==> src/rtl/mem_bus_arbiter.sv <==
// mem_bus_arbiter: round-robin arbiter sharing one wishbone memory port between
// the I-cache and D-cache miss ports. The grant is held for a whole transfer and
// ends on ACK, RTY or requester abort. An IDLE bubble separates transfers.
// Optional watchdog, enabled by defining ARB_WATCHDOG_EN, retries a granted
// requester after TIMEOUT_CYCLES grant cycles with no ACK/RTY from memory.
module mem_bus_arbiter #(
   parameter int ADDR_W         = 12,
   parameter int DATA_W         = 128,
   parameter int TIMEOUT_CYCLES = 64
) (
   input  logic                clk,
   input  logic                rst,
   input  logic                i_stb,
   input  logic                i_we,
   input  logic [ADDR_W-1:0]   i_adr,
   input  logic [DATA_W/8-1:0] i_sel,
   input  logic [DATA_W-1:0]   i_dat_m,
   output logic                i_ack,
   output logic                i_rty,
   input  logic                d_stb,
   input  logic                d_we,
   input  logic [ADDR_W-1:0]   d_adr,
   input  logic [DATA_W/8-1:0] d_sel,
   input  logic [DATA_W-1:0]   d_dat_m,
   output logic                d_ack,
   output logic                d_rty,
   output logic                m_stb,
   output logic                m_cyc,
   output logic                m_we,
   output logic [ADDR_W-1:0]   m_adr,
   output logic [DATA_W/8-1:0] m_sel,
   output logic [DATA_W-1:0]   m_dat_m,
   input  logic                m_ack,
   input  logic                m_rty
);

   typedef enum logic [1:0] {
      ST_IDLE  = 2'd0,
      ST_GNT_I = 2'd1,
      ST_GNT_D = 2'd2
   } state_t;

   // last_gnt encoding: 0 = I-cache was granted last, 1 = D-cache
   localparam logic LAST_I = 1'b0;
   localparam logic LAST_D = 1'b1;

   state_t state_r;
   state_t state_nxt_s;
   logic   last_gnt_r;
   logic   last_gnt_nxt_s;
   logic   timeout_s;

`ifdef ARB_WATCHDOG_EN
   localparam int WD_W = $clog2(TIMEOUT_CYCLES + 1);

   logic [WD_W-1:0] wd_cnt_r;

   // Watchdog counter: zero while idle (so zero on grant entry), counts grant cycles
   always_ff @(posedge clk) begin
      if (rst) begin
         wd_cnt_r <= '0;
      end else if (state_r == ST_IDLE) begin
         wd_cnt_r <= '0;
      end else begin
         wd_cnt_r <= wd_cnt_r + WD_W'(1);
      end
   end

   // A real ACK/RTY in the limit cycle wins over the watchdog
   assign timeout_s = (state_r != ST_IDLE) && (wd_cnt_r == WD_W'(TIMEOUT_CYCLES))
                      && !m_ack && !m_rty;
`else
   // Without the watchdog the limit has no effect; keep it referenced
   logic [31:0] wd_limit_unused_s;
   assign wd_limit_unused_s = 32'(TIMEOUT_CYCLES);
   assign timeout_s         = 1'b0;
`endif

   // State and round-robin history registers
   always_ff @(posedge clk) begin
      if (rst) begin
         state_r    <= ST_IDLE;
         last_gnt_r <= LAST_I;
      end else begin
         state_r    <= state_nxt_s;
         last_gnt_r <= last_gnt_nxt_s;
      end
   end

   // Next-state selection and bus steering toward the granted requester
   always_comb begin
      state_nxt_s    = state_r;
      last_gnt_nxt_s = last_gnt_r;
      m_stb          = 1'b0;
      m_cyc          = 1'b0;
      m_we           = 1'b0;
      m_adr          = '0;
      m_sel          = '0;
      m_dat_m        = '0;
      i_ack          = 1'b0;
      i_rty          = 1'b0;
      d_ack          = 1'b0;
      d_rty          = 1'b0;

      case (state_r)
         ST_IDLE: begin
            if (i_stb && d_stb) begin
               // Tie: grant whichever port was not served last
               if (last_gnt_r == LAST_I) begin
                  state_nxt_s    = ST_GNT_D;
                  last_gnt_nxt_s = LAST_D;
               end else begin
                  state_nxt_s    = ST_GNT_I;
                  last_gnt_nxt_s = LAST_I;
               end
            end else if (i_stb) begin
               state_nxt_s    = ST_GNT_I;
               last_gnt_nxt_s = LAST_I;
            end else if (d_stb) begin
               state_nxt_s    = ST_GNT_D;
               last_gnt_nxt_s = LAST_D;
            end else begin
               state_nxt_s = ST_IDLE;
            end
         end

         ST_GNT_I: begin
            m_stb   = i_stb && !timeout_s;
            m_cyc   = i_stb && !timeout_s;
            m_we    = i_we;
            m_adr   = i_adr;
            m_sel   = i_sel;
            m_dat_m = i_dat_m;
            i_ack   = m_ack;
            i_rty   = m_rty || timeout_s;
            if (m_ack || m_rty || !i_stb || timeout_s) begin
               state_nxt_s = ST_IDLE;
            end else begin
               state_nxt_s = ST_GNT_I;
            end
         end

         ST_GNT_D: begin
            m_stb   = d_stb && !timeout_s;
            m_cyc   = d_stb && !timeout_s;
            m_we    = d_we;
            m_adr   = d_adr;
            m_sel   = d_sel;
            m_dat_m = d_dat_m;
            d_ack   = m_ack;
            d_rty   = m_rty || timeout_s;
            if (m_ack || m_rty || !d_stb || timeout_s) begin
               state_nxt_s = ST_IDLE;
            end else begin
               state_nxt_s = ST_GNT_D;
            end
         end

         default: begin
            state_nxt_s = ST_IDLE;
         end
      endcase
   end

endmodule
==> config.mk <==
export PLATFORM = ihp-sg13g2
export DESIGN_NAME = mem_bus_arbiter
export DESIGN_NICKNAME = d
export VERILOG_FILES = /design/src/rtl/mem_bus_arbiter.sv
export SDC_FILE = /design/constraint.sdc
export NUM_CORES = 1
export LEC_CHECK = 0
export ABC_AREA = 1
export BUFFER_PORTS_ARGS = -buffer_cell sg13g2_buf_2
export CORE_AREA = 20 20 147 150
export DETAILED_ROUTE_END_ITERATION = 8
export DIE_AREA = 0 0 167 170
export PLACE_DENSITY = 0.76
export SYNTH_ARGS = -nofsm -noshare
export SYNTH_HDL_FRONTEND = slang
export SYNTH_SLANG_ARGS = --single-unit
==> constraint.sdc <==
create_clock -name clk -period 1.6 [get_ports clk]
set_clock_uncertainty 0.1 [all_clocks]
set_input_delay 0.32 -clock clk [delete_from_list [all_inputs] [get_ports clk]]
set_output_delay 0.32 -clock clk [all_outputs]
set_load 0.01 [all_outputs]
# ---- Word-level counts from Yosys, hierarchy flattened
# Index checks and enable logic that the tools add are counted.
# Widths: inputs -> output; s select.
dict set report word_totals {
  out_inout_bits 163
  in_bits 320
  wordCells 33
  regBits 3
}
dict set report classes {
  n_eq_ne 2
  mux 20
  n_reduce_logical 9
}
# operator count
set op_table {}
lappend op_table {{$pmux 128 s2} 1}
lappend op_table {{$pmux 16 s2} 1}
lappend op_table {{$pmux 12 s2} 1}
lappend op_table {{$mux 2} 5}
lappend op_table {{$mux 1} 9}
lappend op_table {{$pmux 2 s3} 1}
lappend op_table {{$pmux 1 s2} 2}
lappend op_table {{$logic_or 1x1->1} 3}
lappend op_table {{$reduce_bool 3->1} 1}
lappend op_table {{$eq 2x1->1 const B} 1}
lappend op_table {{$eq 2x2->1 const B} 1}
lappend op_table {{$logic_not 1->1} 2}
lappend op_table {{$logic_not 2->1} 1}
lappend op_table {{$reduce_and 2->1} 1}
lappend op_table {{$logic_and 1x1->1} 1}

# ---- Depth between registers and ports, before layout
# Gate-level depths: netlist of the first run.
dict set report logic_depth {
  depth_word 4
  ltp_mapped 7
  ltp_nobuf 4
}

# ---- Worst setup path before layout of the first run
# No wires, ideal clock.
dict set report synth_timing {
  path_kind {flip-flop to output port}
  startpoint {register state_r[0]}
  endpoint {output m_stb}
  t_arrival_ps 741
  stages_incl_launch_ff 7
  slack_ps 439
  cell_sequence {dfrbpq_1 inv_2 nor2_2 inv_4 buf_2 o21ai_1 buf_1}
}
dict set report synth_between {
  elab_chain_cells 2
  elab_cells_between_ends 3
  cone_classes {2 x eq/ne; 1 x mux}
}
# element line
set synth_rtl {}
lappend synth_rtl {{start: declaration} 47} ;# state_t state_r;
lappend synth_rtl {{start signal: assignment} 85} ;# state_r <= state_nxt_s;
lappend synth_rtl {{$eq 2x2->1 or $eq 2x1->1 (tied branches)} --}
lappend synth_rtl {{$pmux 1 s2 (*)} --}
lappend synth_rtl {{end: declaration} 27} ;# output logic m_stb,
# Mark *: on every way between the ends. The rest lies on a longest branch, timed or not.

# ---- Worst setup path in the final report of the first run
dict set report layout_timing {
  startpoint {register state_r[1]}
  endpoint {output m_dat_m[11]}
}
dict set report layout_between {
  elab_chain_cells 2
  elab_cells_between_ends 3
  cone_classes {2 x eq/ne; 1 x mux}
}
# element line
set layout_rtl {}
lappend layout_rtl {{$eq 2x2->1 or $eq 2x1->1 (tied branches)} 105} ;# case (state_r)
lappend layout_rtl {{$pmux 128 s2 (*)} 105}
lappend layout_rtl {{end: declaration} 32} ;# output logic [DATA_W-1:0] m_dat_m,
# Marked as above.

==> run summary, run 1 <==
Psw: 501.4 uW
Final worst slack: 0.1003 ns
Clock sinks: 3
Final Wtd Congestion: 0.7074
Total negative slack: 0 ns
Bufs and invs on worst path: 5
Post-CTS Setup Inserts: 0
WL/cell: 26.84 um
Reg2Reg Depth: 5
Final Cell Area: 8834 um2
Final Hold Viols: 0
CTS max path bufs: 2
Stages on the worst setup path: 8
Sw frac: 43.32%
Fmax: 0.6668 GHz
Comb pwr share: 82.0%
MaxCap Viol Count: 0
RSZ-0062 raised after global routing: false
Largest family of logic cells by synthesized area: buffers and inverters
CP top delay family: buffers and inverters
Initial drt markers: 238
Crit Reg-Reg Startpoint: state_r[1]$_SDFF_PP0_
Post-synthesis cell count: 543
Post-synthesis compound-gate area fraction: 32.54%
Worst Tran Pin Value: 0.1733 ns
Clock power share: 8.3%
Gr usage total: 12.48%
PwrDens: 131.0 nW/um2
# setup viols final: 0
Avg Vias per Cell: 4.672
Dpl hpwl: 26190 um
Metal2 WL: 12970 um
DRC errors left: 0
Worst min path class: flop to flop
Status: complete, no violations
IO Port Bufs: 482
Max-fanout violation count: 0
Multiplexer share of the synthesized area: 0%
CTS Buf Count: 3
Die Span Y: 170 um
Vias: 4929
Simple-Gate Fraction of Synth Area: 28.49%
Root Buffer Master: buf_4
Ys Warns: 1
Netlist cell types: 15
P&R area growth vs syn: 95.62%
Most frequent cells in the layout: buf_2 (500), inv_1 (165), nand2_1 (161), o21ai_1 (159), buf_1 (32)
Synth top area share: 31.94%
DRT Wirelength: 28320 um
Initial antenna violation count: 0
Commonest non-fill, non-tap cell in the layout: buf_2
Min Tclk post-route: 1.500 ns
Worst Setup EP: m_dat_m[11]
Metal3 wire len: 14360 um
Critical path endpoint category: output port
Period utilisation layout: 93.73%
Top fanout value on the critical path: 8
Slew Limit Fails: 0
CP Cell Sequence: inv_1 > nor2_2 > buf_8 > buf_4 > buf_2 > nand2_1 > o21ai_1 > buf_2
TritonCTS clock tree: done
N_diodes: 0
Worst-skew pair later-pin latency: 0.15 ns
Synth area leaders: o21ai_1 (32%), nand2_1 (26%), inv_1 (20%), buf_8 (12%), dfrbpq_1 (3.3%)
FF-to-FF End: state_r[1]$_SDFF_PP0_
Synth area leader: o21ai_1
Worst reg2reg setup slack: 0.78 ns
H-tree depth: 1
Initial Util: 28.57%
Worst hold stages: 2
Layout Utilization: 55.89%
CORE AREA: 15810 um2
CP Launch Type: flop
Setup CP Type: flop to output port
Flip-flop and latch count after synthesis: 3
I/O pin cnt: 483
Routed Antenna Nets: 0
CP max-delay cell: dfrbpq_1
Share of power burned in registers: 9.7%
Critical path origin: state_r[1]$_SDFF_PP0_
Core Rows: 33
Peak VDD IR: 3.235 mV
Syn_area_per_cell: 8.317 um2
Share of cells above drive strength 1: 49.00%
CP peak stage delay: 0.20 ns
Largest net degree at the start of global routing: 9
First-pass GRT wire length: 38280 um
Sequential-to-total area share from yosys stat: 3.254%
DP Worst Slack: 0.1810 ns
XOR/XNOR Fraction of Synth Area: 0%
Worst Path Required: 1.18 ns
Max-slew headroom: 93.09%
Pint: 655.7 uW
Pleak: 491.9 nW
Clock transition at path regs: 0.03 ns
N_taps: 0
Vias in the first global route: 4754
Die X: 167 um
CP most frequent cell: buf_2
Area after DPL: 8744 um2
Drt first pass iters: 4
Metal4 routed WL: 988 um
Nets: 1376
GR Overflow Total: 0
Mapped cell area: 4516 um2
Crit path DAT: 1.08 ns
Die area: 28390 um2
worst reg2reg max path, stage delays in order, from the launching register on:
cell and delay [ns]:
dfrbpq_1 0.20, inv_1 0.06, nor2_2 0.10, buf_8 0.11, nand3_1 0.06, a21oi_1 0.07
state kept, by name, indices dropped and copies added, names as in the netlist:
register    count
state_r         2
last_gnt_r      1
cell usage after synthesis (all sizes together):
cell,instances
inv,166
nand2,161
o21ai,159
buf,36
nor2,9
nand3,5
a21oi,3
dfrbpq,3
tiehi,1
metrics by stage:
step | std cells | hold WS, ns | power, mW
global route | 1055 | 0.2553 | 1.244
global placement | 1051 | 0.2046 | 1.038
CTS | 1055 | 0.2225 | 1.146
detailed placement | 1051 | 0.2150 | 1.047
floorplan | 545 | 0.1857 | 0.5273
finish | 1055 | 0.2207 | 1.158
timing repair:
| action | 4_1_cts | 5_1_grt |
|---|---|---|
| hold buffers | 0 | 0 |
| resized for setup | 0 | 17 |
| setup endpoints to repair | 0 | 69 |
metal layers:
layer	global-route usage (%)	share of wire (%)	up-vias
Metal1	-	-	2626
Metal2	28.10	46	2172
Metal3	22.28	51	131
Metal4	0.2254	3.5	0
Metal5	0	0	-
final cells by class:
| cell class | instances | area, um2 |
|---|---|---|
| sequential | 3 | 147.0 |
| clock buffer | 3 | 43.55 |
| clock inverter | 1 | 5.443 |
| tie | 3 | 21.77 |
| inverter | 166 | 910.8 |
| multi-input combinational | 337 | 2756 |
| timing repair buffer | 542 | 4950 |
| fill | 1033 | 6973 |
worst min-delay path by stage:
stage,startpoint,to,slack [ns]
floorplan,last_gnt_r$_SDFFE_PP0P_,last_gnt_r$_SDFFE_PP0P_,0.19
global placement,last_gnt_r$_SDFFE_PP0P_,last_gnt_r$_SDFFE_PP0P_,0.20
detailed placement,last_gnt_r$_SDFFE_PP0P_,last_gnt_r$_SDFFE_PP0P_,0.21
CTS,last_gnt_r$_SDFFE_PP0P_,last_gnt_r$_SDFFE_PP0P_,0.22
global route,last_gnt_r$_SDFFE_PP0P_,last_gnt_r$_SDFFE_PP0P_,0.26
finish,last_gnt_r$_SDFFE_PP0P_,last_gnt_r$_SDFFE_PP0P_,0.22
cells by family (layout without fill, tap and decap cells):
logic type / after synthesis / after routing
buffers and inverters: 202 / 712
DFF: 3 / 3
and+or+nand+nor: 175 / 175
other: 1 / 3
AOI/OAI and AO/OA: 162 / 162
power groups by stage:
stage | Sequential (mW) | Clock [mW] | Combinational [mW]
after global routing | 0.113 | 0.102 | 1.03
after detailed placement | 0.113 | 0 | 0.933
after global placement | 0.113 | 0 | 0.925
final | 0.112 | 0.0958 | 0.949
after CTS | 0.112 | 0.0962 | 0.937
after floorplan | 0.113 | 0 | 0.415
Note: power is estimated with default switching activity, not from simulation.
==> inputs of run 2 (changes only) <==
--- a/config.mk
+++ b/config.mk
@@ -10,7 +10,7 @@
 export CORE_AREA = 20 20 147 150
 export DETAILED_ROUTE_END_ITERATION = 8
 export DIE_AREA = 0 0 167 170
-export PLACE_DENSITY = 0.76
+export PLACE_DENSITY = 0.79
 export SYNTH_ARGS = -nofsm -noshare
 export SYNTH_HDL_FRONTEND = slang
 export SYNTH_SLANG_ARGS = --single-unit
==> run 2 against run 1 <==
Net effect: non-clock buffer count increased by 4; utilization increased by 0.23 points; combinational power about the same; first-iteration DRC count decreased by 21%; total power increased by 0.21%; highest routed layer unchanged.
==> run summary, run 2 (synthesis gave the netlist of run 1 again) <==
RSZ-0062 raised after global routing: false
Most frequent cells in the layout: buf_2 (501), inv_1 (165), nand2_1 (161), o21ai_1 (159), buf_1 (33)
Psw: 501.8 uW (about the same)
Root Buffer Master: buf_4
Reg2Reg Depth: 5 (unchanged)
Final cell count without fillers: 1059 (+0.38%)
N_diodes: 0 (unchanged)
CP Launch Type: flop
DRC errors left: 0 (unchanged)
I/O pin cnt: 483 (unchanged)
Vias: 4900 (-0.59%)
CTS Buf Count: 3 (unchanged)
Worst Hold End: last_gnt_r$_SDFFE_PP0P_
Commonest non-fill, non-tap cell in the layout: buf_2
Max-slew headroom: 93.10% (about the same)
Initial Util: 28.57% (unchanged)
HP Start: last_gnt_r$_SDFFE_PP0P_
Setup CP Type: flop to output port
Gr usage total: 12.49% (about the same)
First-pass GRT wire length: 38540 um (+0.69%)
Top reg by flops: state_r
Clock sinks: 3 (unchanged)
MaxCap Viol Count: 0 (unchanged)
Avg Vias per Cell: 4.627 (-0.96%)
Nets: 1380 (+0.29%)
WL/cell: 26.60 um (-0.90%)
Comb pwr share: 82.1% (about the same)
Share of power burned in registers: 9.7% (about the same)
Pleak: 492.7 nW (+0.16%)
Sw frac: 43.26% (-0.063 points)
Worst Tran Pin Value: 0.1731 ns (-0.0002329 ns)
Top fanout value on the critical path: 8 (unchanged)
CORE AREA: 15810 um2 (unchanged)
Final Cell Area: 8871 um2 (+0.41%)
Vias in the first global route: 4782 (+0.59%)
Worst-skew pair later-pin latency: 0.15 ns (about the same)
Area after DPL: 8735 um2 (-0.10%)
P&R area growth vs syn: 96.42%
Status: complete, no violations
Final Wtd Congestion: 0.7047 (-0.38%)
DRT Wirelength: 28170 um (-0.52%)
Max-fanout violation count: 0 (unchanged)
Share of cells above drive strength 1: 49.10% (+0.098 points)
Pwr Total: 1.160 mW (+0.21%)
Dpl hpwl: 26060 um (-0.47%)
Min Tclk post-route: 1.520 ns (+0.02081 ns)
Pint: 657.8 uW (+0.32%)
Final Hold Viols: 0 (unchanged)
Crit path DAT: 1.10 ns (+0.02 ns)
IO Port Bufs: 482 (unchanged)
GR Overflow Total: 0 (unchanged)
Die Span Y: 170 um (unchanged)
FF-to-FF End: state_r[1]$_SDFF_PP0_
DP Worst Slack: 0.1039 ns (-0.07704 ns)
Max FFs per register: 2 (unchanged)
PwrDens: 130.8 nW/um2 (-0.20%)
TritonCTS clock tree: done
Slew Limit Fails: 0 (unchanged)
Drt first pass iters: 4 (unchanged)
Largest net degree at the start of global routing: 9 (unchanged)
Period utilisation layout: 95.03% (+1.3 points)
Worst reg2reg setup slack: 0.77 ns (about the same)
Final worst slack: 0.07951 ns (-0.02081 ns)
Routed Antenna Nets: 0 (unchanged)
Die area: 28390 um2 (unchanged)
Peak VDD IR: 3.662 mV (+13%)
Top Registers: state_r (2), last_gnt_r (1)
N_taps: 0 (unchanged)
Worst Path Required: 1.18 ns (about the same)
Die X: 167 um (unchanged)
# setup viols final: 0 (unchanged)
Clock transition at path regs: 0.03 ns (about the same)
Worst min path class: flop to flop
Initial drt markers: 188 (-21%)
Crit Reg-Reg Startpoint: state_r[1]$_SDFF_PP0_
CTS max path bufs: 2 (unchanged)
Worst hold stages: 2 (unchanged)
Initial antenna violation count: 0 (unchanged)
Core Rows: 33 (unchanged)
Placed cells: 1054 (+0.29%)
Critical path endpoint category: output port
Fmax: 0.6577 GHz (-1.4%)
Clock power share: 8.2% (about the same)
H-tree depth: 1 (unchanged)
Fillers: 1024 (-0.87%)
==> run 2: changes by cell type in the layout (fill, tap and decap cells not counted) <==
cell and change:
buf_4 +3, buf_1 +1, buf_2 +1, buf_8 -1
==> run 2: timing repair <==
action	4_1_cts	5_1_grt
hold buffers	0	0
cloned	0	0
gates resized for setup	2	28
endpoints found under the setup margin	18	109
pin swaps	0	2
setup buffers	0	1
==> run 2: worst max-delay path, stage by stage, from the launching register on <==
cell and delay (ns):
dfrbpq_1 0.20, inv_1 0.06, nor2_2 0.09, buf_8 0.11, buf_1 0.12, buf_2 0.13
nand2_1 0.06, o21ai_1 0.06, buf_2 0.12
==> run 2: power groups by stage <==
| stage | sequential [mW] | combinational [mW] | clock, mW |
|---|---|---|---|
| floorplan | 0.113 | 0.415 | 0 |
| global placement | 0.113 | 0.922 | 0 |
| detailed placement | 0.113 | 0.931 | 0 |
| CTS | 0.112 | 0.935 | 0.0973 |
| global route | 0.113 | 1.03 | 0.103 |
| finish | 0.112 | 0.952 | 0.0955 |
==> run 2: worst max path at each step <==
stage / depth (start not counted) / end / start / slack (ns)
6_report: 8 / m_dat_m[4] / state_r[1]$_SDFF_PP0_ / 0.08
3_3_place_gp: 8 / m_dat_m[8] / state_r[1]$_SDFF_PP0_ / 0.23
5_1_grt: 7 / m_dat_m[31] / state_r[0]$_SDFF_PP0_ / 0.0007
2_1_floorplan: 6 / m_stb / state_r[0]$_SDFF_PP0_ / 0.44
4_1_cts: 8 / m_dat_m[73] / state_r[0]$_SDFF_PP0_ / -0.02
3_5_place_dp: 8 / m_sel[10] / state_r[0]$_SDFF_PP0_ / 0.10
==> run 2: area by class of cell <==
cell class	count	area, um2	area share, %
multi-input combinational	337	2756	31.07
tie	3	21.77	0.2454
clock buffer	3	43.55	0.4909
clock inverter	1	5.443	0.06136
timing repair buffer	546	4986	56.21
sequential	3	147.0	1.657
inverter	166	910.8	10.27
==> run 2: metrics by stage <==
step	TNS (ns)	hold WS, ns	util [%]
after floorplan	0	0.1857	-
after global placement	0	0.2080	55.21
after detailed placement	0	0.2043	55.26
after CTS	-0.1477	0.2125	55.61
after global routing	0	0.2371	56.12
final	0	0.2094	56.12
==> run 2: routing by layer <==
| metal | wire length (um) | track usage, % | vias to the layer above |
|---|---|---|---|
| Metal5 | 0 | 0 | - |
| Metal4 | 519 | 0 | 0 |
| Metal3 | 14310 | 22.40 | 79 |
| Metal1 | - | - | 2630 |
| Metal2 | 13340 | 28.21 | 2191 |
==> inputs of run 3 (changes only) <==
--- a/config.mk
+++ b/config.mk
@@ -7,10 +7,11 @@
 export LEC_CHECK = 0
 export ABC_AREA = 1
 export BUFFER_PORTS_ARGS = -buffer_cell sg13g2_buf_2
-export CORE_AREA = 20 20 147 150
+export CORE_ASPECT_RATIO = 2
+export CORE_MARGIN = 20
+export CORE_UTILIZATION = 32
 export DETAILED_ROUTE_END_ITERATION = 8
-export DIE_AREA = 0 0 167 170
-export PLACE_DENSITY = 0.79
+export PLACE_DENSITY = 0.88
 export SYNTH_ARGS = -nofsm -noshare
 export SYNTH_HDL_FRONTEND = slang
 export SYNTH_SLANG_ARGS = --single-unit
==> constraint.sdc (replaced) <==
create_clock -name clk -period 1.4 [get_ports clk]
set_clock_uncertainty 0.1 [all_clocks]
set_input_delay 0.28 -clock clk [delete_from_list [all_inputs] [get_ports clk]]
set_output_delay 0.28 -clock clk [all_outputs]
set_load 0.02 [all_outputs]
==> run 3 against run 2 <==
Net effect: design area grew 5.7%; largest power group unchanged; count of clock-buffer cells in the layout is the same; via count grew 0.53%; die area shrank 9.2%; critical path depth is the same; global-route usage grew 1.5 points; clock power grew 110%; routed wire length is essentially flat; sequential share of layout area shrank 0.051 points.
==> run summary, run 3 (synthesis gave the netlist of run 1 again) <==
Status: complete, no violations
Metal3 wire len: 15620 um (+9.1%)
CP peak stage delay: 0.19 ns (about the same)
H-tree depth: 1 (unchanged)
N_diodes: 0 (unchanged)
DRC errors left: 0 (unchanged)
DRT Wirelength: 28180 um (about the same)
Pwr Total: 1.656 mW (+43%)
Clock sinks: 3 (unchanged)
Drt first pass iters: 4 (unchanged)
Crit path DAT: 0.97 ns (-0.13 ns)
Area after DPL: 8822 um2 (+1.0%)
Bufs and invs on worst path: 5 (unchanged)
CP Cell Sequence: inv_2 > nor2_2 > buf_8 > buf_8 > buf_2 > nand2_1 > o21ai_1 > buf_2
Max FFs per register: 2 (unchanged)
Peak VDD IR: 2.349 mV (-36%)
Metal2 WL: 11590 um (-13%)
Vias in the first global route: 4590 (-4.0%)
Most frequent cells in the layout: buf_2 (496), inv_1 (164), o21ai_1 (159), nand2_1 (153), buf_8 (33)
Pleak: 350.5 nW (-29%)
Largest net degree at the start of global routing: 9 (unchanged)
GR Overflow Total: 0 (unchanged)
PwrDens: 176.6 nW/um2 (+35%)
Die X: 124 um (-26%)
Final Cell Area: 9379 um2 (+5.7%)
Nets: 1380 (unchanged)
Top reg by flops: state_r
Period utilisation layout: 96.71%
Max-fanout violation count: 0 (unchanged)
Top fanout value on the critical path: 8 (unchanged)
I/O pin cnt: 483 (unchanged)
Worst Tran Pin Value: 0.1599 ns (-0.01312 ns)
Dpl hpwl: 25950 um (-0.46%)
WL/cell: 26.61 um (about the same)
Core Rows: 43 (+30%)
N_taps: 0 (unchanged)
Slew Limit Fails: 0 (unchanged)
Initial drt markers: 366 (+95%)
CTS Buf Count: 3 (unchanged)
Clock transition at path regs: 0.02 ns (about the same)
Worst min path class: flop to flop
Layout Utilization: 69.09% (+13 points)
Die Span Y: 208 um (+22%)
TritonCTS clock tree: done
Initial Util: 33.27% (+4.7 points)
Critical path endpoint category: output port
Root Buffer Master: buf_8
Fin Hold WS: 0.2243 ns (+0.01490 ns)
Max-slew headroom: 93.62% (+0.52 points)
P&R area growth vs syn: 107.7%
Final Wtd Congestion: 0.7068 (+0.30%)
Gr usage total: 14.04% (+1.5 points)
Metal4 routed WL: 971 um (+87%)
CP top delay family: buffers and inverters
Setup CP Type: flop to output port
Commonest non-fill, non-tap cell in the layout: buf_2
MaxCap Viol Count: 0 (unchanged)
CTS max path bufs: 2 (unchanged)
Min Tclk post-route: 1.354 ns
Initial antenna violation count: 0 (unchanged)
Worst Path Required: 1.02 ns (-0.16 ns)
Worst-skew pair later-pin latency: 0.12 ns (-0.03 ns)
CP Launch Type: flop
Hold_buf cts: 0 (unchanged)
Top Registers: state_r (2), last_gnt_r (1)
CP max-delay cell: dfrbpq_2
Fmax: 0.7386 GHz
CORE AREA: 13580 um2 (-14%)
Total negative slack: 0 ns (unchanged)
First-pass GRT wire length: 37790 um (-2.0%)
Final Hold Viols: 0 (unchanged)
# setup viols final: 0 (unchanged)
Share of cells above drive strength 1: 52.41% (+3.3 points)
Vias: 4926 (+0.53%)
Routed Antenna Nets: 0 (unchanged)
RSZ-0062 raised after global routing: true
Avg Vias per Cell: 4.652 (+0.53%)
Die area: 25790 um2 (-9.2%)
IO Port Bufs: 482 (unchanged)
run 3: per-layer routing:
| layer | part of all wire [%] | global-route usage, % |
|---|---|---|
| Metal2 | 41 | 29.92 |
| Metal3 | 55 | 26.49 |
| Metal4 | 3.4 | 0.03699 |
| Metal5 | 0 | 0 |
run 3: power breakdown:
group	switching (mW)	internal (mW)	total (mW)
Clock	0.0400	0.159	0.199
Combinational	0.688	0.638	1.33
Sequential	0.00439	0.126	0.131
Total	0.733	0.923	1.66
run 3: what timing repair did:
| action | CTS | global route |
|---|---|---|
| setup buffers | 0 | 1 |
| resized for setup | 37 | 51 |
| pin swaps | 2 | 7 |
| setup endpoints to repair | 103 | 139 |
run 3: worst min-delay path: cells and delay by family (launching register included):
kind,cells,cell delay (ns)
and+or+nand+nor,1,0.04
DFF,1,0.20
AOI/OAI and AO/OA,1,0.06
run 3: area by class of cell:
| cell class | instances | area (um2) |
|---|---|---|
| timing repair buffer | 546 | 5432 |
| sequential | 3 | 150.6 |
| fill | 760 | 4197 |
| multi-input combinational | 337 | 2785 |
| clock buffer | 3 | 70.76 |
| clock inverter | 1 | 5.443 |
| inverter | 166 | 912.6 |
| tie | 3 | 21.77 |
run 3: through the flow:
stage / cells / setup WS (ns)
floorplan: 545 / 0.1570
global placement: 1054 / 0.07086
detailed placement: 1054 / 0.06008
CTS: 1058 / -0.02452
global route: 1059 / -0.03345
finish: 1059 / 0.04601
run 3: worst paths after layout:
path                           start                       to  slack (ns)  depth (start not counted)
max            state_r[1]$_SDFF_PP0_               m_dat_m[2]        0.05                          8
min          last_gnt_r$_SDFFE_PP0P_  last_gnt_r$_SDFFE_PP0P_        0.22                          2
max reg2reg    state_r[1]$_SDFF_PP0_    state_r[1]$_SDFF_PP0_        0.49                          6
min reg2reg  last_gnt_r$_SDFFE_PP0P_  last_gnt_r$_SDFFE_PP0P_        0.22                          2
